### src/rtl/dmem_arbiter_pkg.sv
// Shared types and default widths for the data-memory arbiter.
// Imported by the arbiter top and its starvation counter.
package dmem_arbiter_pkg;

  localparam int DEF_ADDR_W   = 32;
  localparam int DEF_DATA_W   = 32;
  localparam int DEF_MAX_WAIT = 4;
  localparam int WAIT_W       = 4;

  typedef enum logic [1:0] {
    ST_IDLE,
    ST_ISSUE,
    ST_RESP
  } state_e;

  typedef enum logic {
    OWN_CORE,
    OWN_DBG
  } owner_e;

endpackage

### src/rtl/dmem_wait_counter.sv
// Saturating starvation counter for the debug port.
// at_max tells the arbiter the debug port must win next.
module dmem_wait_counter
  import dmem_arbiter_pkg::*;
#(
  parameter int MAX_WAIT = DEF_MAX_WAIT
) (
  input  logic clk,
  input  logic rst,
  input  logic inc,
  input  logic clr,
  output logic at_max
);

  localparam logic [WAIT_W-1:0] MAX_V = WAIT_W'(MAX_WAIT);

  logic [WAIT_W-1:0] cnt_q;
  logic [WAIT_W-1:0] cnt_d;

  // clear wins over increment; increment stops at the limit
  always_comb begin
    cnt_d = cnt_q;
    if (clr) begin
      cnt_d = '0;
    end else if (inc && (cnt_q < MAX_V)) begin
      cnt_d = cnt_q + WAIT_W'(1);
    end
  end

  // counter register
  always_ff @(posedge clk or negedge rst) begin
    if (!rst) begin
      cnt_q <= '0;
    end else begin
      cnt_q <= cnt_d;
    end
  end

  assign at_max = (cnt_q == MAX_V);

endmodule

### src/rtl/dmem_arbiter.sv
// Two-port data-memory arbiter: pipeline MEM stage and debug loader.
// Three-cycle IDLE/ISSUE/RESP access with debug starvation guard.
module dmem_arbiter
  import dmem_arbiter_pkg::*;
#(
  parameter int ADDR_W   = DEF_ADDR_W,
  parameter int DATA_W   = DEF_DATA_W,
  parameter int MAX_WAIT = DEF_MAX_WAIT
) (
  input  logic              clk,
  input  logic              rst,
  input  logic              core_req,
  input  logic              core_we,
  input  logic [ADDR_W-1:0] core_addr,
  input  logic [DATA_W-1:0] core_wdata,
  output logic [DATA_W-1:0] core_rdata,
  output logic              core_done,
  output logic              core_stall,
  input  logic              dbg_req,
  input  logic              dbg_we,
  input  logic [ADDR_W-1:0] dbg_addr,
  input  logic [DATA_W-1:0] dbg_wdata,
  output logic [DATA_W-1:0] dbg_rdata,
  output logic              dbg_done,
  output logic              mem_en,
  output logic              mem_we,
  output logic [ADDR_W-1:0] mem_addr,
  output logic [DATA_W-1:0] mem_wdata,
  input  logic [DATA_W-1:0] mem_rdata,
  output logic              err_align
);

  state_e            state_q, state_d;
  owner_e            owner_q, owner_d;
  logic              we_q, we_d;
  logic [ADDR_W-1:0] addr_q, addr_d;
  logic [DATA_W-1:0] wdata_q, wdata_d;
  logic [DATA_W-1:0] core_rd_q, core_rd_d;
  logic [DATA_W-1:0] dbg_rd_q, dbg_rd_d;

  logic dbg_at_max;
  logic dbg_sel;
  logic grant;
  logic dbg_grant;
  logic misalign;
  logic in_issue;
  logic in_resp;
  logic done_any;
  logic ld_resp;

  assign dbg_sel   = dbg_req && (!core_req || dbg_at_max);
  assign grant     = (state_q == ST_IDLE) && (core_req || dbg_req);
  assign dbg_grant = grant && dbg_sel;
  assign misalign  = (addr_q[1:0] != 2'b00);
  assign in_issue  = (state_q == ST_ISSUE);
  assign in_resp   = (state_q == ST_RESP);
  assign done_any  = in_resp || (in_issue && misalign);
  assign ld_resp   = in_resp && !we_q;

  dmem_wait_counter #(
    .MAX_WAIT(MAX_WAIT)
  ) u_wait (
    .clk   (clk),
    .rst   (rst),
    .inc   (dbg_req && !dbg_grant),
    .clr   (!dbg_req || dbg_grant),
    .at_max(dbg_at_max)
  );

  // next state, grant latch and load-data capture
  always_comb begin
    state_d   = state_q;
    owner_d   = owner_q;
    we_d      = we_q;
    addr_d    = addr_q;
    wdata_d   = wdata_q;
    core_rd_d = core_rd_q;
    dbg_rd_d  = dbg_rd_q;
    unique case (state_q)
      ST_IDLE: begin
        if (grant) begin
          state_d = ST_ISSUE;
          if (dbg_sel) begin
            owner_d = OWN_DBG;
            we_d    = dbg_we;
            addr_d  = dbg_addr;
            wdata_d = dbg_wdata;
          end else begin
            owner_d = OWN_CORE;
            we_d    = core_we;
            addr_d  = core_addr;
            wdata_d = core_wdata;
          end
        end
      end
      ST_ISSUE: begin
        state_d = misalign ? ST_IDLE : ST_RESP;
      end
      ST_RESP: begin
        state_d = ST_IDLE;
        if (!we_q) begin
          if (owner_q == OWN_DBG) begin
            dbg_rd_d = mem_rdata;
          end else begin
            core_rd_d = mem_rdata;
          end
        end
      end
      default: begin
        state_d = ST_IDLE;
      end
    endcase
  end

  // state and datapath registers
  always_ff @(posedge clk or negedge rst) begin
    if (!rst) begin
      state_q   <= ST_IDLE;
      owner_q   <= OWN_CORE;
      we_q      <= 1'b0;
      addr_q    <= '0;
      wdata_q   <= '0;
      core_rd_q <= '0;
      dbg_rd_q  <= '0;
    end else begin
      state_q   <= state_d;
      owner_q   <= owner_d;
      we_q      <= we_d;
      addr_q    <= addr_d;
      wdata_q   <= wdata_d;
      core_rd_q <= core_rd_d;
      dbg_rd_q  <= dbg_rd_d;
    end
  end

  assign mem_en    = in_issue && !misalign;
  assign mem_we    = mem_en && we_q;
  assign mem_addr  = mem_en ? addr_q : '0;
  assign mem_wdata = mem_we ? wdata_q : '0;
  assign err_align = in_issue && misalign;

  assign core_done = done_any && (owner_q == OWN_CORE);
  assign dbg_done  = done_any && (owner_q == OWN_DBG);

  // load data is forwarded in the done cycle, then held
  assign core_rdata =
    (ld_resp && owner_q == OWN_CORE) ? mem_rdata : core_rd_q;
  assign dbg_rdata =
    (ld_resp && owner_q == OWN_DBG) ? mem_rdata : dbg_rd_q;

  assign core_stall = core_req && !core_done;

endmodule

### config.mk
export PLATFORM = asap7
export DESIGN_NAME = dmem_arbiter
export DESIGN_NICKNAME = d
export VERILOG_FILES = /design/src/rtl/dmem_arbiter_pkg.sv /design/src/rtl/dmem_wait_counter.sv /design/src/rtl/dmem_arbiter.sv
export SDC_FILE = /design/constraint.sdc
export NUM_CORES = 1
export LEC_CHECK = 0
export ABC_AREA = 0
export BUFFER_PORTS_ARGS = -buffer_cell BUFx4_ASAP7_75t_R
export CORE_MARGIN = 2.5
export CORE_UTILIZATION = 44
export CORNER = WC
export DETAILED_ROUTE_END_ITERATION = 12
export GPL_TIMING_DRIVEN = 1
export PLACE_DENSITY = 0.73
export SYNTH_ARGS = -nofsm -noshare
export SYNTH_HDL_FRONTEND = slang
export SYNTH_HIERARCHICAL = 1
export SYNTH_MINIMUM_KEEP_SIZE = 0
export SYNTH_SLANG_ARGS = --single-unit
export TNS_END_PERCENT = 30
### constraint.sdc
# times in ps, capacitances in fF
create_clock -name clk -period 670 [get_ports clk]
set_input_delay 67 -clock clk [delete_from_list [all_inputs] [get_ports clk]]
set_output_delay 67 -clock clk [all_outputs]
set_load 5 [all_outputs]
* Word-level counts from Yosys, hierarchy flattened *
Index checks and enable logic that the tools add are counted.

storage, ports and cells
  register bits = 136
  bits of input ports = 166
  output and inout bits = 134

operators by class
  $add $sub $neg = 1
  order comparisons = 1
  equal/unequal tests = 4
  mux-type cells = 13
  bitwise operators = 2
  reductions and logical operators = 30

operators with widths
  operator               count
  $mux W32               6
  $logic_and A1 B1 Y1    14
  $mux W4                2
  $logic_not A1 Y1       6
  $reduce_and A3 Y1      2
  $add A4 B1 Y4 const B  1
  $eq A4 B3 Y1 const B   1
  $logic_or A1 B1 Y1     4
  $lt A4 B3 Y1 const B   1
  $mux W2                2
  $pmux W2 S2            1
  $reduce_bool A2 Y1     2
  $eq A2 B1 Y1 const B   1
  $eq A2 B2 Y1 const B   1
  $logic_not A2 Y1       1
  $mux W1                2
  $ne A2 B2 Y1 const B   1
  $not A1 Y1             2
  $reduce_and A2 Y1      1

* Depth between registers and ports, before layout *
Gate-level depths: netlist (run 1).

  depth after elaboration = 9
  depth in mapped cells = 9
  mapped depth without buffers = 8

* Modules after synthesis *
The synthesis (run 1) kept the hierarchy.

modules (own cells, without submodules)
  module             instances  cells an instance  area an instance (um^2)
  dmem_arbiter       1          600                99.027
  dmem_wait_counter  1          20                 2.931

* Worst setup path before layout (run 1) *
OpenSTA, ideal clock, no wires.

  kind = reg2out
  start point = reg state_q[1]
  end point = out core_rdata[23]
  arrival = 350.2 ps
  required time = 603.0 ps
  slack = 252.8 ps
  cell stages (with the launch flop) = 7
  path buffers = 2
  path through = DFFASRHQNx1 > INVx2 > AND4x1 > BUFx3 > BUFx4f > NOR2x1 > AO21x1

between the ends
  cells in the longest elaborated chain, start to end = 4

ends and longest elaborated chain
  element                   line                 RTL
  start: declaration        dmem_arbiter.sv:33   state_e state_q, state_d;
  start signal: assignment  dmem_arbiter.sv:126  state_q <= state_d;
  $eq A2 B2 Y1              dmem_arbiter.sv:56   assign in_resp = (state_q == ST_RESP);
  $logic_and A1 B1 Y1       dmem_arbiter.sv:58   assign ld_resp = in_resp && !we_q;
  $logic_and A1 B1 Y1       dmem_arbiter.sv:147  (ld_resp && owner_q == OWN_CORE) ? mem_rdata : core_rd_q;
  $mux W32                  dmem_arbiter.sv:147
  end: declaration          dmem_arbiter.sv:16   output logic [DATA_W-1:0] core_rdata,

No other way between the ends.

* Worst setup path in the final report (run 1) *
  start point = reg owner_q
  end point = out dbg_rdata[27]

between the ends
  cells in the longest elaborated chain, start to end = 2

ends and longest elaborated chain
  element                   line                 RTL
  start: declaration        dmem_arbiter.sv:34   owner_e owner_q, owner_d;
  start signal: assignment  dmem_arbiter.sv:127  owner_q <= owner_d;
  $logic_and A1 B1 Y1       dmem_arbiter.sv:149  (ld_resp && owner_q == OWN_DBG) ? mem_rdata : dbg_rd_q;
  $mux W32                  dmem_arbiter.sv:149
  end: declaration          dmem_arbiter.sv:23   output logic [DATA_W-1:0] dbg_rdata,

No other way between the ends.

==> qor.csv, run 1 <==
stage,metric,value,unit
floorplan,initial_core_util,0.452,
sta,rsz0062_at_grt,no,
synth,synthTopCellsByCount,"136 x DFFASRHQNx1, 101 x NOR2x1, 68 x NAND2x1",
synth,synth.avg_cell_area,0.164,um^2
grt,first_global_vias,7832,
cells_and_area,areaGrowthSynthToFinish,52.0,%
synth,synthesis.area,102,um^2
pwr,cellPowerDensity,6760,nW/um^2
clock_network,root_buffer,BUFx4,
pwr,comb_power_share,0.483,
grt,grt_start_max_net_pins,75,
worst_setup_path,cp.required,603,ps
worst_setup_path,crit_arrival,567,ps
floorplan,coreArea,225,um^2
clock_network,cts.htree.levels,4,
worst_setup_path,crit_fanout,22,
route,drc,0,
placed_design,io_buffers,297,
sta,fin_worst_skew,8.30,ps
grt,track_usage,0.0893,
sta,setup_viol,0,
worst_setup_path,rr_worst_depth,6,
route,ant_nets,0,
cells_and_area,nFillCells,1111,
sta,fin_tns_setup,0,ps
run_status,status,finished clean,
route,post_drt_wl_per_cell,2.31,um
clock_network,clkSlewWorstSetupHoldPaths,23,ps
pwr,peakVddDrop,2.66,mV
synth,yosys_warnings,33,
cells_and_area,fin_nets,1366,
cells_and_area,drive_gt1_frac,0.459,
pwr,seqPwrFrac,0.337,
synth,yosysTopAreaCellShare,0.506,
floorplan,ios,300,
synth,yosysUniqueCellTypes,28,
grt,grt_pass1_wl,4580,um
placed_design,place.gp.congestion,0.545,
sta,fmax,1580,MHz
worst_setup_path,path_class,flip-flop to output pin,
route,drt-vias-per-instance,6.35,
route,routed_wl,3060,um
floorplan,dieWidth,20.2,um
pwr,clockPowerShare,0.180,
worst_setup_path,crit_path_start_kind,flip-flop,
placed_design,placed_area,138,um^2
clock_network,cts_tree,done,
route,drtPass1Iterations,4,
pwr,p_int,0.635,mW
pwr,switching_power,0.411,mW
sta,finalCriticalPeriod,634,ps
cells_and_area,multi_input_area,43.8,um^2
floorplan,rows,55,
cells_and_area,design_area,155,um^2
sta,relSlewSlack,0.215,
worst_setup_path,critPathCaptureType,output pin,
route,dr.first_iter.drc_count,163,
cells_and_area,n_antenna_cell,0,
synth,netlist_top_cells_area,"DFFASRHQNx1 51%, AOI22x1 9.3%, NOR2x1 8.7%",
pwr,power_leakage,1870,nW
synth,async_flop_share,1.00,
grt,overflow,0,
floorplan,die-area,409,um^2
sta,hold_viol,0,
sta,worst_pin_slew,251,ps
sta,fin_crit_sh,0.946,
synth,ys_seq_area_frac,0.506,
clock_network,clk_latency,123,ps
route,vias,8395,
pwr,totalPowerFinal,1.05,mW
hold_path,worstHoldPathCells,3,
clock_network,clk_path_buf_depth,2,
clock_network,cts_made_buffers,17,
sta,slew_violations,0,
synth,synth_seq_cells,136,
synth,syn_inst,620,
pwr,p_sw_frac,0.392,
floorplan,die_h,20.2,um
synth,yosysTopAreaCell,DFFASRHQNx1,
hold_path,hold_path_class,input port to flip-flop,
run,drv_cap,0,
synth,synth_most_common_cell,DFFASRHQNx1,
cells_and_area,regArea,51.6,um^2
placed_design,place_hpwl,2320,um
clock_network,clock-sinks,136,
synth,ys.flop_type,DFFASRHQNx1,
## stage by stage
stage                util  setup WS (ps)  hold slack (ps)  cells
finish              0.688           36.0             16.5   1323
detailed placement  0.612            119             85.2   1127
global route        0.688           9.31             9.50   1323
floorplan               -            253             38.8    755
global placement    0.612            129             84.6   1127
CTS                 0.687           35.7             6.42   1322
## timing repair
item | CTS | global route
hold buffers | 163 | 1
resized for setup | 1 | 0
setup endpoints to repair | 25 | 0
setup buffers | 0 | 0
hold endpoints to repair | 202 | 3
## worst max-delay path: stages (launching register included)
cell	delay, ps
DFFASRHQNx1	105
INVx1	41
AND4x2	109
BUFx6f	66
NOR2x1	24
AO21x1	39
BUFx4	50
## layout make-up
cell class | instances | area share
timing repair buffer | 481 | 0.287
inverter | 14 | 0.00414
clock buffer | 24 | 0.0289
tap | 110 | 0.0207
tie | 138 | 0.0390
multi-input combinational | 412 | 0.283
sequential | 136 | 0.333
clock inverter | 8 | 0.00461
## path summary, 6_finish.rpt
kind,startpoint,to,slack [ps]
hold / removal,mem_rdata[6],core_rd_q[6],17
max in group asynchronous,rst,addr_q[31],450
hold reg to reg,u_wait/cnt_q[3],u_wait/cnt_q[3],101
min in group asynchronous,rst,core_rd_q[26],22
setup / recovery,owner_q,dbg_rdata[27],36
setup reg to reg,state_q[0],addr_q[19],141
## logic make-up (layout without fill, tap and decap cells)
| group | count (synthesis) | after routing | synth area share |
|---|---|---|---|
| simple gates | 209 | 209 | 0.198 |
| compound gates | 203 | 203 | 0.232 |
| other cells | 3 | 138 | 0.00129 |
| flops | 136 | 136 | 0.506 |
| buf+inv | 69 | 527 | 0.0633 |
## flip-flops by register name, indices dropped and copies added (netlist names)
signal,flops
addr_q,32
core_rd_q,32
dbg_rd_q,32
wdata_q,32
u_wait/cnt_q,4
state_q,2
owner_q,1
we_q,1
## per-layer routing
metal	vias up	part of all wire	wire length, um	track usage
M6	0	0	0	0
M3	624	0.39	1210	0.144
M1	3105	-	-	-
M2	4510	0.34	1040	0.181
M4	156	0.18	561	0.0783
M5	0	0.081	247	0.0440
M7	-	0	0	0
## cells in the final DEF (no fill, tap or decap)
cell type / n
INVx2: 2
AO21x1: 64
TIELOx1: 2
BUFx8: 2
OR3x1: 1
BUFx10: 19
INVx6: 1
INVx1: 12
BUFx2: 169
AND4x2: 3
NOR2x1: 101
AND3x1: 1
INVx3: 3
BUFx4: 297
AND3x4: 1
DFFASRHQNx1: 136
INVx5: 2
BUFx6f: 6
OAI21x1: 1
AOI22x1: 65
OA21x2: 4
AND3x2: 1
TIEHIx1: 136
NOR2x2: 29
NAND2x1: 68
BUFx5: 6
AO21x2: 2
AND4x1: 2
BUFx3: 6
AO32x1: 1
INVx4: 2
AOI21x1: 66
OR2x2: 2
## power groups by stage
stage	logic (mW)	registers (mW)	clock network (mW)
global placement	0.444	0.356	0
floorplan	0.322	0.350	0
detailed placement	0.447	0.356	0
finish	0.506	0.353	0.189
global route	0.530	0.358	0.197
CTS	0.506	0.353	0.191
Note: power is estimated with default switching activity, not from simulation.
==> run 2: changes to the inputs <==
--- a/config.mk
+++ b/config.mk
@@ -13,6 +13,7 @@
 export DETAILED_ROUTE_END_ITERATION = 12
 export GPL_TIMING_DRIVEN = 1
 export PLACE_DENSITY = 0.73
+export REMOVE_ABC_BUFFERS = 1
 export SYNTH_ARGS = -nofsm -noshare
 export SYNTH_HDL_FRONTEND = slang
 export SYNTH_HIERARCHICAL = 1
==> qor.csv, run 2 (synthesis results as in run 1) <==
stage,metric,value,unit,change
sta,fin_crit_sh,0.952,,+0.00618
pwr,clockPowerShare,0.182,,+0.002
worst_setup_path,crit_fanout,11,,-50%
floorplan,die_h,20.2,um,unchanged
sta,fmax,1570,MHz,-0.65%
route,drt-vias-per-instance,6.42,,+1.2%
worst_setup_path,crit_path_start_kind,flip-flop,,
sta,relSlewSlack,0.103,,-0.113
route,drc,0,,unchanged
cells_and_area,fin_nets,1363,,-0.22%
pwr,seqPwrFrac,0.337,,about the same
hold_path,min_from,dbg_wdata[10],,
pwr,p_int,0.636,mW,+0.16%
grt,grt_pass1_wl,4630,um,+1.1%
sta,worst_pin_slew,287,ps,+36.2 ps
worst_setup_path,r2r-end,addr_q[11],,
cells_and_area,final_common_cell,BUFx4,,
sta,holdWs,13.4,ps,-3.09 ps
worst_setup_path,path_class,flip-flop to output pin,,
grt,overflow,0,,unchanged
clock_network,clk_latency,123,ps,about the same
clock_network,clk_path_buf_depth,2,,unchanged
floorplan,die-area,409,um^2,unchanged
route,drt-m2-wl,1040,um,-0.19%
sta,slew_violations,0,,unchanged
sta,rsz0062_at_grt,no,,
placed_design,place.gp.congestion,0.539,,-1.0%
cells_and_area,n_antenna_cell,0,,unchanged
route,routed_wl,3100,um,+1.5%
sta,hold_viol,0,,unchanged
clock_network,cts_tree,done,,
pwr,peakVddDrop,2.73,mV,+2.4%
worst_setup_path,cp.required,603,ps,about the same
route,wl_m4,642,um,+14%
hold_path,hold_path_class,input port to flip-flop,,
floorplan,initial_core_util,0.452,,unchanged
placed_design,pre_cts_ws,152,ps,+32.8 ps
clock_network,clock-sinks,136,,unchanged
floorplan,ios,300,,unchanged
cells_and_area,areaGrowthSynthToFinish,51.7,%,
sta,fin_worst_skew,7.96,ps,-0.344 ps
floorplan,dieWidth,20.2,um,unchanged
clock_network,root_buffer,BUFx4,,
pwr,cellPowerDensity,6790,nW/um^2,+0.43%
route,vias,8471,,+0.91%
worst_setup_path,rrSetupSlack,157,ps,+16 ps
cells_and_area,nFillCells,1088,,-2.1%
route,drtPass1Iterations,4,,unchanged
placed_design,io_buffers,297,,unchanged
floorplan,coreArea,225,um^2,unchanged
clock_network,clkSlewWorstSetupHoldPaths,25,ps,+2 ps
grt,track_usage,0.0901,,+0.000826
worst_setup_path,rr_worst_depth,7,,+1
pwr,comb_power_share,0.481,,-0.002
route,ant_nets,0,,unchanged
hold_path,worstHoldPathCells,4,,+1
pwr,switching_power,0.412,mW,+0.42%
grt,grt_start_max_net_pins,76,,+1.3%
route,post_drt_wl_per_cell,2.35,um,+1.8%
sta,setup_viol,0,,unchanged
cells_and_area,mostFrequentLayoutCells,"297 x BUFx4, 167 x BUFx2, 136 x DFFASRHQNx1, 136 x TIEHIx1, 101 x NOR2x1",,
run_status,status,finished clean,,
worst_setup_path,crit_arrival,571,ps,+4 ps
route,wl_m3,1210,um,+0.33%
grt,first_global_vias,7859,,+0.34%
sta,finalCriticalPeriod,638,ps,+4.14 ps
pwr,totalPowerFinal,1.05,mW,+0.26%
clock_network,cts_made_buffers,17,,unchanged
pwr,power_leakage,1860,nW,-0.34%
clock_network,cts.htree.levels,4,,unchanged
placed_design,place_hpwl,2340,um,+1.2%
sta,setup_ws,31.9,ps,-4.14 ps
clock_network,cts_setup_buffers,0,,unchanged
floorplan,rows,55,,unchanged
cells_and_area,drive_gt1_frac,0.457,,-0.00179
route,dr.first_iter.drc_count,211,,+29%
pwr,p_sw_frac,0.393,,+0.000614
worst_setup_path,critPathCaptureType,output pin,,
run,drv_cap,0,,unchanged
worst_setup_path,r2r_start,u_wait/cnt_q[2],,
hold_path,min_to,wdata_q[10],,
run 2: critical path, stage by stage (launching register included):
cell         delay [ps]
DFFASRHQNx1         115
INVx2                32
OR3x1                33
OR2x2                87
BUFx3                88
NOR2x1               29
BUFx4                53
run 2: what timing repair did:
action,CTS,global route
gates resized for setup,0,2
endpoints found under the setup margin,0,32
endpoints found under the hold margin,195,2
hold buffers,163,1
run 2: stage by stage:
stage / TNS (ps) / util / area (um^2) / instances
2_1_floorplan: -57265 / - / 102 / 700
3_3_place_gp: 0 / 0.610 / 137 / 1124
3_5_place_dp: 0 / 0.610 / 137 / 1124
4_1_cts: 0 / 0.686 / 155 / 1318
5_1_grt: 0 / 0.687 / 155 / 1319
6_report: 0 / 0.687 / 155 / 1319
run 2: final cells by class:
cell class | instances | area (um^2) | share of cell area
Tie cell | 138 | 6.04 | 0.0390
Timing Repair Buffer | 478 | 44.2 | 0.286
Inverter | 14 | 0.642 | 0.00415
Clock buffer | 23 | 4.51 | 0.0291
Multi-Input combinational cell | 412 | 43.8 | 0.283
Tap cell | 110 | 3.21 | 0.0207
Clock inverter | 8 | 0.714 | 0.00462
Sequential cell | 136 | 51.6 | 0.333
run 2: power groups by stage:
stage,Clock (mW),Combinational (mW),Sequential [mW]
finish,0.191,0.506,0.354
global route,0.199,0.529,0.358
CTS,0.193,0.505,0.354
detailed placement,0,0.446,0.357
global placement,0,0.442,0.357
floorplan,0,0.353,0.338
run 2: worst max path at each step:
stage	startpoint	to	slack, ps	depth (start not counted)
2_1_floorplan	state_q[0]	owner_q	-760	3
3_3_place_gp	state_q[1]	core_rdata[14]	161	6
3_5_place_dp	state_q[1]	core_rdata[14]	152	6
4_1_cts	state_q[1]	core_rdata[14]	16	6
5_1_grt	state_q[1]	mem_wdata[24]	7	6
6_report	state_q[1]	mem_wdata[31]	32	6
run 2: layer usage:
metal  track usage  vias up  share of wire
M1               -     3098              -
M2           0.184     4556           0.33
M3           0.143      669           0.39
M4          0.0878      148           0.21
M5          0.0379        0          0.067
M6               0        0              0
M7               0        -              0
==> run 3: changes to the inputs <==
--- a/config.mk
+++ b/config.mk
@@ -7,12 +7,13 @@
 export LEC_CHECK = 0
 export ABC_AREA = 0
 export BUFFER_PORTS_ARGS = -buffer_cell BUFx4_ASAP7_75t_R
-export CORE_MARGIN = 2.5
-export CORE_UTILIZATION = 44
+export CELL_PAD_IN_SITES_DETAIL_PLACEMENT = 1
+export CELL_PAD_IN_SITES_GLOBAL_PLACEMENT = 1
+export CORE_UTILIZATION = 43
 export CORNER = WC
 export DETAILED_ROUTE_END_ITERATION = 12
 export GPL_TIMING_DRIVEN = 1
-export PLACE_DENSITY = 0.73
+export PLACE_DENSITY_LB_ADDON = 0.1
 export REMOVE_ABC_BUFFERS = 1
 export SYNTH_ARGS = -nofsm -noshare
 export SYNTH_HDL_FRONTEND = slang
==> qor.csv, run 3 (synthesis results as in run 1) <==
stage,metric,value,unit,change
sta,fin_worst_skew,7.27,ps,-0.687 ps
grt,grt_start_max_net_pins,84,,+11%
route,drt-m2-wl,1020,um,-1.6%
sta,holdWs,9.78,ps,-3.64 ps
cells_and_area,design_area,155,um^2,about the same
worst_setup_path,critPathCaptureType,output pin,,
floorplan,initial_core_util,0.440,,-0.0128
run,drv_cap,0,,unchanged
run_status,status,finished clean,,
clock_network,clock-sinks,136,,unchanged
pwr,power_leakage,1850,nW,-0.72%
sta,fin_crit_sh,0.952,,about the same
clock_network,cts_made_buffers,17,,unchanged
pwr,cellPowerDensity,6770,nW/um^2,-0.28%
cells_and_area,areaGrowthSynthToFinish,51.6,%,about the same
floorplan,die-area,303,um^2,-26%
clock_network,root_buffer,BUFx4,,
placed_design,placed_area,137,um^2,unchanged
sta,finalCriticalPeriod,638,ps,-0.243 ps
clock_network,cts.htree.levels,4,,unchanged
route,post_drt_wl_per_cell,2.22,um,-5.8%
route,vias,8488,,+0.20%
sta,fin_tns_setup,0,ps,unchanged
cells_and_area,multi_input_area,43.8,um^2,about the same
clock_network,clkSlewWorstSetupHoldPaths,23,ps,-2 ps
floorplan,coreArea,232,um^2,+2.9%
cells_and_area,drive_gt1_frac,0.457,,-0.000827
worst_setup_path,cp.required,603,ps,about the same
route,ant_nets,0,,unchanged
grt,track_usage,0.119,,+0.0293
cells_and_area,nFillCells,1736,,+60%
clock_network,clk_path_buf_depth,2,,unchanged
cells_and_area,mostFrequentLayoutCells,"297 x BUFx4, 164 x BUFx2, 136 x DFFASRHQNx1, 136 x TIEHIx1, 101 x NOR2x1",,
cells_and_area,final_common_cell,BUFx4,,
route,routed_wl,2930,um,-5.6%
sta,worst_pin_slew,275,ps,-12.2 ps
route,drt-vias-per-instance,6.43,,about the same
sta,hold_viol,0,,unchanged
cells_and_area,fin_nets,1362,,-0.073%
route,wl_m3,1400,um,+16%
clock_network,clk_latency,122,ps,about the same
sta,setup_viol,0,,unchanged
cells_and_area,regArea,51.6,um^2,unchanged
route,drc,0,,unchanged
sta,relSlewSlack,0.141,,+0.0382
worst_setup_path,cpPeakStageDelay,113,ps,about the same
clock_network,cts_tree,done,,
sta,fmax,1570,MHz,about the same
cells_and_area,n_antenna_cell,0,,unchanged
floorplan,die_h,17.4,um,-14%
floorplan,rows,56,,+1.8%
hold_path,hold_path_class,input port to async pin,,
floorplan,dieWidth,17.4,um,-14%
placed_design,place.gp.congestion,0.556,,+3.0%
clock_network,cts_setup_buffers,0,,unchanged
sta,slew_violations,0,,unchanged
worst_setup_path,crit_fanout,12,,+1
worst_setup_path,path_class,flip-flop to output pin,,
placed_design,place_hpwl,1920,um,-18%
worst_setup_path,crit_arrival,571,ps,about the same
grt,overflow,0,,unchanged
pwr,peakVddDrop,2.33,mV,-15%
floorplan,ios,300,,unchanged
worst_setup_path,cp_cell_sequence,"INVx2, OR3x1, OR2x2, BUFx5, NOR2x2, BUFx4",,
worst_setup_path,cp_slowest_cell,DFFASRHQNx1,,
placed_design,io_buffers,297,,unchanged
route,drtPass1Iterations,3,,-1
route,wl_m4,334,um,-48%
sta,rsz0062_at_grt,no,,
route,top_layer_used,M5,,
grt,grt_pass1_wl,4580,um,-1.1%
route,dr.first_iter.drc_count,95,,-55%
worst_setup_path,crit_path_start_kind,flip-flop,,
grt,first_global_vias,8570,,+9.0%
==> run 3: changes by cell type in the layout (fill, tap and decap cells not counted), sizes merged <==
cell / change
BUF: -4
CKINVDC: +1
INV: +3
==> run 3: cell type report <==
type	count	area share
Sequential cell	136	0.333
Timing Repair Buffer	477	0.285
Multi-Input combinational cell	412	0.283
Tie cell	138	0.0390
Clock buffer	20	0.0256
Tap cell	112	0.0211
Clock inverter	12	0.00839
Inverter	14	0.00415
==> run 3: timing repair <==
item / in CTS / in global routing
hold endpoints to repair: 169 / 0
hold buffers: 163 / 0
resized for setup: 0 / 0
==> run 3: worst max-delay path, delay by kind of cell, from the launching register on <==
family | cells | cell delay [ps]
flip-flops | 1 | 113
buffers and inverters | 3 | 176
AND/OR/NAND/NOR | 3 | 149
==> run 3: report_power, final <==
part	internal, mW	switching (mW)
combinational	0.234	0.271
sequential	0.289	0.0666
clock	0.103	0.0821
total	0.626	0.419
==> run 3: per-layer routing <==
metal	up-vias	track usage
M6	0	0
M1	3097	-
M7	-	0
M5	0	0.0427
M3	592	0.236
M2	4617	0.252
M4	182	0.0585
==> run 3: worst paths after layout <==
path	end	cells after the start	startpoint	slack, ps
max in group asynchronous	wdata_q[3]	3	rst	446
worst min-delay path	core_rd_q[4]	2	rst	10
min in group clk	dbg_rd_q[6]	3	mem_rdata[6]	16
worst max register to register	addr_q[26]	6	state_q[0]	136
worst min register to register	u_wait/cnt_q[3]	1	u_wait/cnt_q[3]	101
worst max-delay path	mem_wdata[9]	6	state_q[1]	32
==> run 3: stage by stage <==
stage / util / instances / setup slack (ps) / power, mW
2_1_floorplan: - / 700 / -760 / 0.691
3_3_place_gp: 0.593 / 1126 / 170 / 0.794
3_5_place_dp: 0.593 / 1126 / 165 / 0.799
4_1_cts: 0.667 / 1321 / 30.8 / 1.04
5_1_grt: 0.667 / 1321 / 9.99 / 1.08
6_report: 0.667 / 1321 / 32.1 / 1.05
